File: src/rtl/memory_ctrl_fsm_if.sv
// Request/response bundle between the pin-side master and memory_ctrl_fsm.
// The master drives the request fields; the controller (slave) drives the response fields.
interface memory_ctrl_fsm_if #(
    parameter int unsigned WIDTH = 8,
    parameter int unsigned DEPTH = 8
);
    localparam int unsigned ADDR_W = $clog2(DEPTH);

    logic              i_select;
    logic              i_operation;
    logic [ADDR_W-1:0] i_addr;
    logic [WIDTH-1:0]  i_wdata;
    logic              i_parity_inject;
    logic              o_ready;
    logic              o_done;
    logic [WIDTH-1:0]  o_rdata;
    logic              o_error;
    logic              o_parity_err;
    logic              o_operation;
    logic              o_select;

    modport master (
        output i_select, i_operation, i_addr, i_wdata, i_parity_inject,
        input  o_ready, o_done, o_rdata, o_error, o_parity_err, o_operation, o_select
    );

    modport slave (
        input  i_select, i_operation, i_addr, i_wdata, i_parity_inject,
        output o_ready, o_done, o_rdata, o_error, o_parity_err, o_operation, o_select
    );
endinterface

File: src/rtl/memory_ctrl_fsm.sv
// WIDTH x DEPTH register-file memory sequenced by an IDLE/ACCESS/RESPOND handshake FSM.
// Define MEMCTRL_PARITY_EN to store a per-word even-parity bit and report read mismatches.
module memory_ctrl_fsm #(
    parameter int unsigned WIDTH = 8,
    parameter int unsigned DEPTH = 8
) (
    input logic              i_clock,
    input logic              i_reset,
    memory_ctrl_fsm_if.slave bus
);
    localparam int unsigned ADDR_W = $clog2(DEPTH);

    typedef enum logic [1:0] {StIdle, StAccess, StRespond} state_e;

    state_e            state_q, state_d;
    logic              op_q;
    logic [ADDR_W-1:0] addr_q;
    logic [WIDTH-1:0]  wdata_q;
    logic [WIDTH-1:0]  rdata_q;
    logic              err_q;
    logic              perr_q;
    logic [WIDTH-1:0]  mem_q [DEPTH];
    logic              accept;
    logic              in_range;

    assign accept   = (state_q == StIdle) && bus.i_select;
    assign in_range = (32'(addr_q) < DEPTH);

    always_ff @(posedge i_clock) begin
        if (i_reset) begin
            state_q <= StIdle;
        end else begin
            state_q <= state_d;
        end
    end

    always_comb begin
        state_d = state_q;
        case (state_q)
            StIdle:    if (bus.i_select) state_d = StAccess;
            StAccess:  state_d = StRespond;
            StRespond: state_d = StIdle;
            default:   state_d = StIdle;
        endcase
    end

    always_comb begin
        bus.o_ready     = (state_q == StIdle);
        bus.o_select    = (state_q != StIdle);
        bus.o_done      = (state_q == StRespond);
        bus.o_operation = (state_q != StIdle) && op_q;
        bus.o_error     = (state_q == StRespond) && err_q;
        bus.o_parity_err = (state_q == StRespond) && perr_q;
        bus.o_rdata     = rdata_q;
    end

    // Request fields are captured only at accept, so later pin activity is ignored.
    always_ff @(posedge i_clock) begin
        if (i_reset) begin
            op_q    <= 1'b0;
            addr_q  <= '0;
            wdata_q <= '0;
            rdata_q <= '0;
            err_q   <= 1'b0;
            for (int i = 0; i < DEPTH; i++) begin
                mem_q[i] <= '0;
            end
        end else begin
            if (accept) begin
                op_q    <= bus.i_operation;
                addr_q  <= bus.i_addr;
                wdata_q <= bus.i_wdata;
            end
            if (state_q == StAccess) begin
                err_q <= !in_range;
                if (in_range) begin
                    if (op_q) begin
                        mem_q[addr_q] <= wdata_q;
                    end else begin
                        rdata_q <= mem_q[addr_q];
                    end
                end
            end
        end
    end

`ifdef MEMCTRL_PARITY_EN
    logic inject_q;
    logic par_q [DEPTH];

    always_ff @(posedge i_clock) begin
        if (i_reset) begin
            inject_q <= 1'b0;
            perr_q   <= 1'b0;
            for (int i = 0; i < DEPTH; i++) begin
                par_q[i] <= 1'b0;
            end
        end else begin
            if (accept) begin
                inject_q <= bus.i_parity_inject;
            end
            if (state_q == StAccess) begin
                perr_q <= 1'b0;
                if (in_range) begin
                    if (op_q) begin
                        par_q[addr_q] <= (^wdata_q) ^ inject_q;
                    end else begin
                        perr_q <= (^mem_q[addr_q]) != par_q[addr_q];
                    end
                end
            end
        end
    end
`else
    logic unused_parity_inject;

    assign unused_parity_inject = bus.i_parity_inject;
    assign perr_q               = 1'b0;
`endif

endmodule

File: src/flat_wrapper.sv
// flat-port wrapper written by rule: the top's interface ports become plain ports
module memory_ctrl_fsm_flat 
#(
    parameter int unsigned WIDTH = 8,
    parameter int unsigned DEPTH = 8
)
  (i_clock, i_reset, bus_i_select, bus_i_operation, bus_i_addr, bus_i_wdata, bus_i_parity_inject, bus_o_ready, bus_o_done, bus_o_rdata, bus_o_error, bus_o_parity_err, bus_o_operation, bus_o_select);
  memory_ctrl_fsm_if #(.WIDTH(WIDTH), .DEPTH(DEPTH)) bus_i ();
  input logic i_clock;
  input logic i_reset;
  input wire logic [$bits(bus_i.i_select)-1:0] bus_i_select;
  input wire logic [$bits(bus_i.i_operation)-1:0] bus_i_operation;
  input wire logic [$bits(bus_i.i_addr)-1:0] bus_i_addr;
  input wire logic [$bits(bus_i.i_wdata)-1:0] bus_i_wdata;
  input wire logic [$bits(bus_i.i_parity_inject)-1:0] bus_i_parity_inject;
  output wire logic [$bits(bus_i.o_ready)-1:0] bus_o_ready;
  output wire logic [$bits(bus_i.o_done)-1:0] bus_o_done;
  output wire logic [$bits(bus_i.o_rdata)-1:0] bus_o_rdata;
  output wire logic [$bits(bus_i.o_error)-1:0] bus_o_error;
  output wire logic [$bits(bus_i.o_parity_err)-1:0] bus_o_parity_err;
  output wire logic [$bits(bus_i.o_operation)-1:0] bus_o_operation;
  output wire logic [$bits(bus_i.o_select)-1:0] bus_o_select;
  assign bus_i.i_select = bus_i_select;
  assign bus_i.i_operation = bus_i_operation;
  assign bus_i.i_addr = bus_i_addr;
  assign bus_i.i_wdata = bus_i_wdata;
  assign bus_i.i_parity_inject = bus_i_parity_inject;
  assign bus_o_ready = bus_i.o_ready;
  assign bus_o_done = bus_i.o_done;
  assign bus_o_rdata = bus_i.o_rdata;
  assign bus_o_error = bus_i.o_error;
  assign bus_o_parity_err = bus_i.o_parity_err;
  assign bus_o_operation = bus_i.o_operation;
  assign bus_o_select = bus_i.o_select;
  memory_ctrl_fsm #(.WIDTH(WIDTH), .DEPTH(DEPTH)) u_core (.i_clock(i_clock), .i_reset(i_reset), .bus(bus_i));
endmodule
File: config.mk
export PLATFORM = ihp-sg13g2
export DESIGN_NAME = memory_ctrl_fsm_flat
export DESIGN_NICKNAME = d
export VERILOG_FILES = /design/src/rtl/memory_ctrl_fsm_if.sv /design/src/rtl/memory_ctrl_fsm.sv /design/src/flat_wrapper.sv
export SDC_FILE = /design/constraint.sdc
export NUM_CORES = 1
export LEC_CHECK = 0
export BUFFER_PORTS_ARGS = -buffer_cell sg13g2_buf_2
export CAP_MARGIN = 20
export CORE_ASPECT_RATIO = 1.5
export CORE_MARGIN = 18
export CORE_UTILIZATION = 35
export CTS_BUF_LIST = sg13g2_buf_2
export CTS_CLUSTER_DIAMETER = 150
export DETAILED_ROUTE_END_ITERATION = 8
export SETUP_SLACK_MARGIN = 0.02
export SYNTH_ARGS = -nofsm -noshare
export SYNTH_HDL_FRONTEND = slang
export SYNTH_SLANG_ARGS = --single-unit
File: constraint.sdc
create_clock -name i_clock -period 1.4 [get_ports i_clock]
set_input_delay 0.21 -clock i_clock [delete_from_list [all_inputs] [get_ports i_clock]]
set_output_delay 0.21 -clock i_clock [all_outputs]
set_load 0.05 [all_outputs]
**After elaboration in Yosys (flattened, before gate mapping)**

Memory sizes are Yosys's and may differ from the RTL's. A register that Yosys moved wholly into a read port is not among the register bits.
Cells that the tools add are included.

- Bitwise gates (word level): 1
- Reductions and logical operators: 6
- Multiplexer cells: 11
- Equal/unequal tests: 3

Operator list:

| kind | number |
|---|---|
| $mux 8 | 1 |
| $reduce_or 8->1 | 1 |
| $mux 1 | 7 |
| $pmux 2 s2 | 1 |
| $mux 3 | 1 |
| $eq 2x1->1 const B | 1 |
| $eq 2x2->1 const B | 1 |
| $logic_and 1x1->1 | 2 |
| $logic_not 2->1 | 1 |
| $mux 2 | 1 |
| $ne 2x2->1 const B | 1 |
| $reduce_and 2->1 | 1 |
| $reduce_bool 2->1 | 1 |
| $not 1->1 | 1 |

- Register bits: 14
- Memories: 1
- Bits in writable memories: 64

Memories:

| memory | words | width | read ports | clocked after Yosys merged registers in | wr ports | RTL line | text |
|---|---|---|---|---|---|---|---|
| u_core.mem_q | 8 | 8 | 1 | 1 | 8 | memory_ctrl_fsm.sv:22 | `logic [WIDTH-1:0] mem_q [DEPTH];` |

**Longest topological paths before layout**

Gate-level depths: netlist (run 1).

- Depth after elaboration: 6
- Depth in mapped cells: 7
- Mapped depth without buffers: 4

**Least setup slack after synthesis (run 1)**

Ideal clock, no wire load.

- Path kind: reg-to-reg
- Start point: register u_core.state_q[1]
- End point: register u_core.addr_q[1]
- Arrival time: 1.047 ns
- Clock period less this slack: 1.173 ns
- Path slack: 0.227 ns
- Buffers on the path: 1
- Cell stages (with the launch flop): 6
- Cells stage by stage: dfrbpq_1 > nor2_1 > nand2_1 > buf_1 > nand2_1 > a21oi_1

- Longest elaborated chain between the ends: 2

RTL lines:

| what | RTL line | text |
|---|---|---|
| start: declaration | memory_ctrl_fsm.sv:15 | `state_e state_q, state_d;` |
| start signal: assignment | memory_ctrl_fsm.sv:31 | `state_q <= StIdle;` |
| start signal: assignment | memory_ctrl_fsm.sv:33 | `state_q <= state_d;` |
| $logic_not 2->1 | n/a |  |
| net bus_o_ready | flat_wrapper.sv:16 | `output wire logic [$bits(bus_i.o_ready)-1:0] bus_o_ready;` |
| $logic_and 1x1->1 | memory_ctrl_fsm.sv:26 | `assign accept = (state_q == StIdle) && bus.i_select;` |
| end signal: assignment | memory_ctrl_fsm.sv:71 | `addr_q <= bus.i_addr;` |
| end: declaration | memory_ctrl_fsm.sv:17 | `logic [ADDR_W-1:0] addr_q;` |

The timed path passes the listed nets, and every way through them passes these cells.
A chain may end at the register's enable or synchronous reset.

==> metrics.csv, run 1 <==
stage,metric,value,unit
outcome,status,"complete, but fails checks",
outcome,failing checks,fanout limit,
cells_and_area,share of post-route cells with drive strength above 1,0.09450,
timing,final setup skew,9.269,ps
job,MaxCap Viol Count,0,
setup_path,R2R Path End,u_core.bus.o_rdata[1]$_SDFFE_PP0P_,
setup_path,r2r startpoint,u_core.addr_q[1]$_SDFFE_PP0P_,
cells_and_area,area grow syn2layout,17.01,%
yosys,Gate Count Post-Synth,413,
timing,Least-Margin Pin Slew,278.8,ps
die,tap cells,0,
timing,Final setup viols,0,
global_route,grt total ovfl,0,
placed_design,Buffers on Ports,26,
placed_design,HPWL after DPL,10250,um
drt,post-route ant nets,0,
setup_path,flop2flop setup slack,180,ps
global_route,largest net degree at the start of global routing,17,
timing,RSZ-0062 raised after global routing,no,
placed_design,GPL Wtd Cong,0.5021,
die,num ports,30,
pwr,pwr dens,480.1,nW/um^2
die,die width,159.0,um
yosys,Syn Std Cell Area,7947,um^2
drt,initial DRC count,128,
yosys,Most used DFF post-synth,dfrbpq_1,
timing,fin crit share,0.8748,
drt,Vias/cell,5.313,
setup_path,critical path type,register to register,
die,num rows,48,
cells_and_area,final core utilization,0.4187,
die,Core Footprint,22210,um^2
timing,Final Max Slew Viols,0,
yosys,synthesis warning total,1,
timing,worst rel slew slack,0.8888,
die,die area,35080,um^2
setup_path,Critical Path RT,1620,ps
drt,first-pass iteration count of the detailed router,4,
clock_tree,clock sink total,86,
clock_tree,CTS tree,built,
timing,fmax,816.5,MHz
cells_and_area,Ant. Diodes,0,
die,Die H,220.6,um
yosys,"Avg Cell Area, Syn",19.24,um^2
drt,DR WL/cell,22.89,um
global_route,vias in the first global route,3348,
clock_tree,post_cts resized,0,
global_route,gr usage total,0.05481,
clock_tree,Skew-Pair Late Insertion Delay,340,ps
yosys,"Seq/Total Area, Yosys",0.5301,
drt,Total Wirelength,13320,um
yosys,Yosys reg bits,86,
setup_path,Critical Path End Type,register,
clock_tree,clock-pin slew on the worst setup and hold paths,70,ps
timing,post-layout min period,1225,ps
pwr,total leakage power,834.1,nW
drt,DR vias,3092,
cells_and_area,most frequent cells in the layout,"dfrbpq_1 (86), tiehi (86), mux2_1 (75)",
clock_tree,CTS buffer count,17,
setup_path,Crit. Startpoint,u_core.addr_q[1]$_SDFFE_PP0P_,
cells_and_area,Nets,590,
clock_tree,CTS Root Buffer Type,buf_2,
pwr,VDD IR-drop max,0.004901,V
global_route,initial antenna violation count,0,
timing,final setup TNS,0,ps
setup_path,Setup crit end,u_core.bus.o_rdata[1]$_SDFFE_PP0P_,
worst_hold_path,HP Class,primary input to register,
timing,max-fanout violation count,1,
setup_path,Worst setup SP type,register,
yosys,Cell variety after synth,29,
setup_path,"critical path fanouts, max",8,
setup_path,r2r worst-path depth,6,
setup_path,Crit path arrival time,1450,ps
timing,final hold violations,0,
clock_tree,Max H-tree Level,4,
pwr,total power,4.464,mW
die,Starting Density,0.3578,
clock_tree,Max clock buf depth,2,
drt,Remaining DRCs,0,
global_route,global-route wire length before repair,21560,um
-- repair_timing --
| action | in CTS | in global routing |
|---|---|---|
| hold endpoints to repair | 0 | 12 |
| setup buffers | 0 | 0 |
| hold buffers | 0 | 12 |
-- cells in the mapped netlist, drive strengths merged, types with 3 or more instances --
library cell / instances / area, um^2
and2: 8 / 72.58
buf: 40 / 359.3
inv: 6 / 39.92
a221oi: 6 / 87.09
nand2: 33 / 239.5
a22oi: 4 / 43.39
nand3b: 4 / 50.80
dfrbpq: 86 / 4213
mux2: 75 / 1361
nor4: 3 / 43.55
nor2b: 73 / 665.9
nor2: 13 / 94.35
a21o: 3 / 38.10
nand2b: 7 / 63.50
mux4: 3 / 114.3
a21oi: 33 / 299.4
o21ai: 10 / 90.72
-- kinds of logic (layout without fill, tap and decap cells) --
logic type / Yosys count / count (layout) / share of synthesized area
AO/OA/AOI/OAI: 56 / 56 / 0.07030
flip-flops: 86 / 86 / 0.5301
AND/OR/NAND/NOR: 145 / 145 / 0.1619
multiplexers: 78 / 78 / 0.1856
buffers and inverters: 46 / 129 / 0.05023
other: 2 / 88 / 0.001827
-- routing by layer --
metal / vias to the layer above / share of wire / GRT usage / routed length (um)
Metal3: 25 / 0.42 / 0.08105 / 5634
Metal1: 1698 / - / - / -
Metal5: - / 0 / 0 / 0
Metal4: 0 / 0.017 / 0 / 225
Metal2: 1369 / 0.56 / 0.1466 / 7460
-- per-stage QoR --
stage	instance area (um^2)	hold slack, ps	worst slack [ps]	cells
final	9299	105.6	175.2	582
after global routing	9299	51.13	62.20	582
after CTS	9103	3.120	162.3	570
after detailed placement	8894	287.5	143.1	543
after global placement	8894	285.1	159.1	543
after floorplan	8571	298.4	227.0	499
-- cell type report --
type,instances,area [um^2]
Timing Repair Buffer,96,878.2
Fill cell,1395,12910
Clock inverter,10,54.43
Sequential cell,86,4213
Inverter,6,39.92
Multi-Input combinational cell,279,3320
Tie cell,88,638.7
Clock buffer,17,154.2
-- power breakdown --
group / total, mW / switching (mW) / internal (mW)
Combinational: 0.312 / 0.200 / 0.112
Sequential: 3.36 / 0.0191 / 3.34
Clock: 0.796 / 0.537 / 0.259
-- state kept, by name, indices dropped and copies added, names as in the netlist --
signal and count:
u_core.addr_q 3, u_core.wdata_q 8, u_core.op_q 1, u_core.mem_q 64, u_core.state_q 2, u_core.bus.o_rdata 8
-- worst min-delay path by stage --
stage	end	slack, ps	start	cells after the start
floorplan	u_core.op_q$_SDFFE_PP0P_	300	u_core.op_q$_SDFFE_PP0P_	2
global placement	u_core.wdata_q[5]$_SDFFE_PP0P_	290	u_core.wdata_q[5]$_SDFFE_PP0P_	2
detailed placement	u_core.wdata_q[5]$_SDFFE_PP0P_	290	u_core.wdata_q[5]$_SDFFE_PP0P_	2
CTS	u_core.addr_q[2]$_SDFFE_PP0P_	3	bus_i_addr[2]	3
global route	u_core.state_q[0]$_SDFFE_PP0P_	50	bus_i_select	3
finish	u_core.state_q[0]$_SDFFE_PP0P_	110	bus_i_select	3
-- worst max-delay path: stages (launching register included) --
cell,delay (ps)
dfrbpq_1,270
buf_1,230
buf_1,170
mux2_1,180
a22oi_1,90
a21o_1,130
a21oi_1,50
Power figures use the tool's default switching activity.
==> inputs of run 2 (changes only) <==
--- a/config.mk
+++ b/config.mk
@@ -13,6 +13,7 @@
 export CTS_BUF_LIST = sg13g2_buf_2
 export CTS_CLUSTER_DIAMETER = 150
 export DETAILED_ROUTE_END_ITERATION = 8
+export REMOVE_ABC_BUFFERS = 1
 export SETUP_SLACK_MARGIN = 0.02
 export SYNTH_ARGS = -nofsm -noshare
 export SYNTH_HDL_FRONTEND = slang
==> metrics.csv, run 2 (synthesized netlist as in run 1, its figures left out) <==
stage,metric,value,unit
die,die width,159.0,um
drt,first-pass iteration count of the detailed router,4,
clock_tree,Max H-tree Level,4,
clock_tree,CTS Root Buffer Type,buf_2,
drt,post-route ant nets,0,
clock_tree,post_cts resized,0,
drt,DRT Metal2 WL,8170,um
global_route,initial antenna violation count,0,
drt,DR WL/cell,25.02,um
die,Starting Density,0.3578,
cells_and_area,Largest register FFs,64,
clock_tree,Post-CTS Hold Fix Bufs,0,
worst_hold_path,HP Class,primary input to register,
timing,RSZ-0062 raised after global routing,no,
die,num rows,48,
setup_path,Crit path arrival time,1530,ps
clock_tree,Skew-Pair Late Insertion Delay,350,ps
pwr,total leakage power,842.2,nW
setup_path,Critical Path RT,1620,ps
cells_and_area,Ant. Diodes,0,
timing,final hold violations,0,
setup_path,Critical Path End Type,register,
timing,final setup skew,11.05,ps
clock_tree,"Setup Fix Bufs, Post-CTS",0,
timing,Final Max Slew Viols,0,
drt,Total Wirelength,14260,um
drt,max layer used,Metal5,
drt,Metal4 WL,276,um
clock_tree,CTS tree,built,
job,MaxCap Viol Count,0,
drt,DR vias,3210,
drt,Remaining DRCs,0,
global_route,gr usage total,0.05720,
die,die area,35080,um^2
pwr,VDD IR-drop max,0.006553,V
global_route,largest net degree at the start of global routing,17,
cells_and_area,most frequent cells in the layout,"dfrbpq_1 (86), tiehi (86), mux2_1 (75)",
cells_and_area,post-route cell area,9203,um^2
setup_path,Worst setup SP type,register,
clock_tree,Max clock buf depth,2,
global_route,global-route wire length before repair,22260,um
timing,fmax,764.5,MHz
clock_tree,clock-pin slew on the worst setup and hold paths,70,ps
cells_and_area,largest register by flop count,u_core.mem_q,
timing,max-fanout violation count,1,
drt,initial DRC count,158,
clock_tree,clock sink total,86,
placed_design,HPWL after DPL,10720,um
clock_tree,CTS buffer count,17,
outcome,failing checks,fanout limit,
timing,post-layout min period,1308,ps
timing,fin crit share,0.9344,
outcome,status,"complete, but fails checks",
timing,Least-Margin Pin Slew,323.9,ps
cells_and_area,area grow syn2layout,15.80,%
setup_path,"critical path fanouts, max",8,
die,num ports,30,
die,tap cells,0,
timing,worst rel slew slack,0.8708,
die,Die H,220.6,um
timing,Final setup viols,0,
placed_design,Placed Area,8831,um^2
global_route,vias in the first global route,3403,
die,Core Footprint,22210,um^2
cells_and_area,Nets,578,
drt,Metal3 wire len,5805,um
placed_design,Buffers on Ports,26,
drt,Vias/cell,5.632,
placed_design,GPL Wtd Cong,0.5028,
setup_path,critical path type,register to register,
cells_and_area,share of post-route cells with drive strength above 1,0.1000,
timing,final worst slack,91.88,ps
placed_design,dpl ws,89.38,ps
global_route,grt total ovfl,0,
pwr,pwr dens,484.6,nW/um^2
[run 2: per-layer routing]
| layer | global-route usage | vias to the layer above |
|---|---|---|
| Metal2 | 0.1525 | 1487 |
| Metal4 | 0.001567 | 2 |
| Metal5 | 0 | - |
| Metal3 | 0.08380 | 48 |
| Metal1 | - | 1673 |
[run 2: where the power goes]
part | internal, mW | switching [mW] | total, mW
Sequential | 3.34 | 0.0179 | 3.36
Clock | 0.258 | 0.525 | 0.785
Combinational | 0.110 | 0.209 | 0.319
Total | 3.71 | 0.752 | 4.46
[run 2: worst max-delay path, cell delays in order (launching register included)]
cell and delay [ps]:
dfrbpq_1 220, nor2b_2 120, nand4_1 310, nor3_2 120, buf_2 210, mux2_1 210
[run 2: through the flow]
| step | cells | hold slack, ps | total power, mW | utilization | TNS, ps |
|---|---|---|---|---|---|
| 5_1_grt | 570 | 0.4655 | 4.604 | 0.4144 | 0 |
| 3_3_place_gp | 533 | 286.6 | 3.721 | 0.3976 | 0 |
| 3_5_place_dp | 533 | 290.1 | 3.724 | 0.3976 | 0 |
| 4_1_cts | 560 | 9.092 | 4.476 | 0.4070 | 0 |
| 6_report | 570 | 40.29 | 4.460 | 0.4144 | 0 |
| 2_1_floorplan | 459 | 262.7 | 3.594 | - | -5907 |
[run 2: area by class of cell]
| type | count | area, um^2 |
|---|---|---|
| clock buffer | 17 | 154.2 |
| clock inverter | 10 | 54.43 |
| fill | 1387 | 13010 |
| inverter | 6 | 39.92 |
| multi-input combinational | 279 | 3320 |
| sequential | 86 | 4213 |
| tie | 88 | 638.7 |
| timing repair buffer | 84 | 782.0 |
[run 2: path summary, 6_finish.rpt]
check | from | endpoint | slack [ps] | depth (start not counted)
setup / recovery | u_core.state_q[0]$_SDFFE_PP0P_ | u_core.mem_q[7][5]$_SDFFCE_PN0P_ | 90 | 5
hold reg to reg | u_core.wdata_q[5]$_SDFFE_PP0P_ | u_core.wdata_q[5]$_SDFFE_PP0P_ | 310 | 2
hold / removal | bus_i_addr[0] | u_core.addr_q[0]$_SDFFE_PP0P_ | 40 | 3
setup reg to reg | u_core.state_q[0]$_SDFFE_PP0P_ | u_core.mem_q[7][5]$_SDFFCE_PN0P_ | 90 | 5
==> inputs of run 3 (changes only) <==
--- a/config.mk
+++ b/config.mk
@@ -5,6 +5,7 @@
 export SDC_FILE = /design/constraint.sdc
 export NUM_CORES = 1
 export LEC_CHECK = 0
+export ABC_AREA = 1
 export BUFFER_PORTS_ARGS = -buffer_cell sg13g2_buf_2
 export CAP_MARGIN = 20
 export CORE_ASPECT_RATIO = 1.5
==> metrics.csv, run 3 <==
stage,metric,value,unit
drt,Remaining DRCs,0,
timing,post-layout min period,1241,ps
drt,max layer used,Metal4,
timing,RSZ-0062 raised after global routing,no,
clock_tree,CTS Root Buffer Type,buf_2,
die,Die H,212.5,um
drt,Metal3 wire len,5693,um
cells_and_area,Largest register FFs,64,
yosys,complex-gate fraction of the synthesized area,0.1285,
die,num rows,46,
clock_tree,Max H-tree Level,4,
timing,final worst slack,159.2,ps
yosys,post-synthesis xor/xnor area fraction,0,
die,Core Footprint,20360,um^2
die,Starting Density,0.3571,
setup_path,"critical path fanouts, max",8,
cells_and_area,area grow syn2layout,16.09,%
setup_path,Critical Path RT,1620,ps
setup_path,Buf/Inv on CP,1,
drt,Vias/cell,5.522,
yosys,mux contribution to synthesized area,0,
setup_path,CP dominant cell by count,nor2_2,
job,MaxCap Viol Count,0,
yosys,cell taking the most area after synthesis,dfrbpq_1,
global_route,vias in the first global route,3478,
drt,initial DRC count,201,
cells_and_area,"commonest non-fill, non-tap cell in the layout",nand2_1,
cells_and_area,Nets,615,
drt,Metal4 WL,1105,um
setup_path,critical-path cell list,"buf_1, nand2_2, nor2_2, nor2b_2, nor2_2, nand2_1, o21ai_1",
yosys,synthesis warning total,1,
clock_tree,Max clock buf depth,2,
setup_path,critical path type,register to register,
die,die area,32670,um^2
setup_path,Crit path arrival time,1460,ps
pwr,pwr dens,530.3,nW/um^2
yosys,Synth area leaders,"dfrbpq_1 (58%), o21ai_1 (11%), nand2_1 (9.8%), nor2b_1 (3.2%), nand3_1 (3.0%)",
timing,Final setup viols,0,
pwr,Seq pwr share,0.752,
pwr,switch share,0.1779,
pwr,total leakage power,763.1,nW
drt,Total Wirelength,14710,um
yosys,simple-gate area share of the yosys netlist,0.2453,
cells_and_area,final core utilization,0.4146,
yosys,Cell variety after synth,21,
clock_tree,CTS tree,built,
global_route,grt total ovfl,0,
cells_and_area,Multi-input gate area,2718,um^2
timing,worst rel slew slack,0.8760,
pwr,Switch Pwr,796.4,uW
worst_hold_path,HP Class,primary input to register,
pwr,Int Pwr,3.680,mW
timing,fmax,805.9,MHz
placed_design,Buffers on Ports,26,
cells_and_area,share of post-route cells with drive strength above 1,0.1318,
cells_and_area,Ant. Diodes,0,
timing,final setup TNS,0,ps
die,tap cells,0,
cells_and_area,register area,4213,um^2
setup_path,critical path's largest stage delay,290,ps
drt,first-pass iteration count of the detailed router,4,
placed_design,dpl ws,171.4,ps
yosys,Gate Count Post-Synth,452,
cells_and_area,most frequent cells in the layout,"nand2_1 (98), o21ai_1 (87), dfrbpq_1 (86), tiehi (86), buf_2 (44)",
global_route,global-route wire length before repair,22950,um
yosys,Yosys reg bits,86,
yosys,largest family of logic cells by synthesized area,simple AND/OR/NAND/NOR gates,
setup_path,slowest CP cell,dfrbpq_1,
pwr,VDD IR-drop max,0.004818,V
outcome,failing checks,fanout limit,
global_route,largest net degree at the start of global routing,17,
cells_and_area,Fill cells,1321,
yosys,Synth top area share,0.5793,
timing,Least-Margin Pin Slew,310.9,ps
timing,fin crit share,0.8863,
global_route,initial antenna violation count,0,
yosys,Most used DFF post-synth,dfrbpq_1,
clock_tree,clock-pin slew on the worst setup and hold paths,70,ps
drt,post-route ant nets,0,
yosys,"Avg Cell Area, Syn",16.09,um^2
clock_tree,clock sink total,86,
placed_design,HPWL after DPL,11360,um
clock_tree,Skew-Pair Late Insertion Delay,350,ps
setup_path,CP top delay family,simple AND/OR/NAND/NOR gates,
drt,DRT Metal2 WL,7912,um
timing,final hold violations,0,
pwr,combinational share of power,0.071,
yosys,Synth top cells by count,"nand2_1 (98), o21ai_1 (87), dfrbpq_1 (86)",
timing,hold_ws,62.22,ps
yosys,most common cell in the netlist,nand2_1,
pwr,clock network power share,0.177,
clock_tree,"Setup Fix Bufs, Post-CTS",0,
cells_and_area,largest register by flop count,u_core.mem_q,
outcome,status,"complete, but fails checks",
die,num ports,30,
die,die width,153.7,um
setup_path,Critical Path End Type,register,
clock_tree,CTS buffer count,17,
timing,max-fanout violation count,1,
timing,Final Max Slew Viols,0,
yosys,"Seq/Total Area, Yosys",0.5793,
global_route,gr usage total,0.06398,
setup_path,Worst setup SP type,register,
yosys,Syn Std Cell Area,7272,um^2
drt,DR vias,3352,
timing,final setup skew,12.11,ps
drt,DR WL/cell,24.23,um
pwr,total power,4.477,mW
placed_design,GPL Wtd Cong,0.4907,
-- run 3: cell types whose count changed after synthesis, moves of 9 or more --
cell | before | now
nor3_1 | 0 | 14
nor2b_1 | 72 | 26
a21oi_1 | 33 | 16
buf_1 | 22 | 6
mux2_1 | 75 | 0
o21ai_1 | 10 | 87
inv_2 | 1 | 10
nand3_1 | 0 | 24
inv_1 | 4 | 24
nand2_1 | 33 | 98
nor2_1 | 13 | 24
nor2_2 | 0 | 18
-- run 3: final cells by class --
class / instances / share of cell area
flip-flops and latches: 86 / 0.4990
multi-input cells: 317 / 0.3219
tie cells: 88 / 0.07565
repair buffers: 54 / 0.05330
inverters: 35 / 0.02536
clock buffers: 17 / 0.01827
clock inverters: 10 / 0.006447
-- run 3: worst paths after layout --
check	start	slack [ps]	cells after the start	endpoint
worst min-delay path	bus_i_wdata[0]	60	3	u_core.wdata_q[0]$_SDFFE_PP0P_
worst max-delay path	u_core.addr_q[2]$_SDFFE_PP0P_	160	7	u_core.mem_q[6][2]$_SDFFCE_PN0P_
worst min register to register	u_core.wdata_q[2]$_SDFFE_PP0P_	300	2	u_core.wdata_q[2]$_SDFFE_PP0P_
worst max register to register	u_core.addr_q[2]$_SDFFE_PP0P_	160	7	u_core.mem_q[6][2]$_SDFFCE_PN0P_
-- run 3: repair_timing --
item | 4_1_cts | 5_1_grt
endpoints found under the hold margin | 0 | 1
resized for setup | 0 | 0
hold buffers | 0 | 1
-- run 3: metal layers --
metal / GRT usage / up-vias
Metal3: 0.08807 / 90
Metal1: - / 1766
Metal5: 0 / -
Metal4: 0.003805 / 0
Metal2: 0.1755 / 1496
-- run 3: logic make-up after synthesis --
group,Yosys count
compound gates,103
buf+inv,47
flops,86
other cells,2
simple gates,214
-- run 3: worst register-to-register path, stage delays in order, from the launching register on --
cell and delay [ps]:
dfrbpq_1 290, buf_1 190, nand2_2 130, nor2_2 130
nor2b_2 160, nor2_2 100, nand2_1 60, o21ai_1 50
-- run 3: power by group through the flow --
stage | clock network (mW) | logic, mW | registers [mW]
after global routing | 0.907 | 0.356 | 3.36
after global placement | 0 | 0.310 | 3.43
after floorplan | 0 | 0.157 | 3.46
final | 0.793 | 0.317 | 3.37
after detailed placement | 0 | 0.312 | 3.44
after CTS | 0.816 | 0.313 | 3.37
-- run 3: metrics by stage --
| stage | std cells | cell area [um^2] |
|---|---|---|
| global route | 607 | 8442 |
| floorplan | 526 | 7784 |
| detailed placement | 579 | 8217 |
| global placement | 579 | 8217 |
| CTS | 606 | 8426 |
| finish | 607 | 8442 |
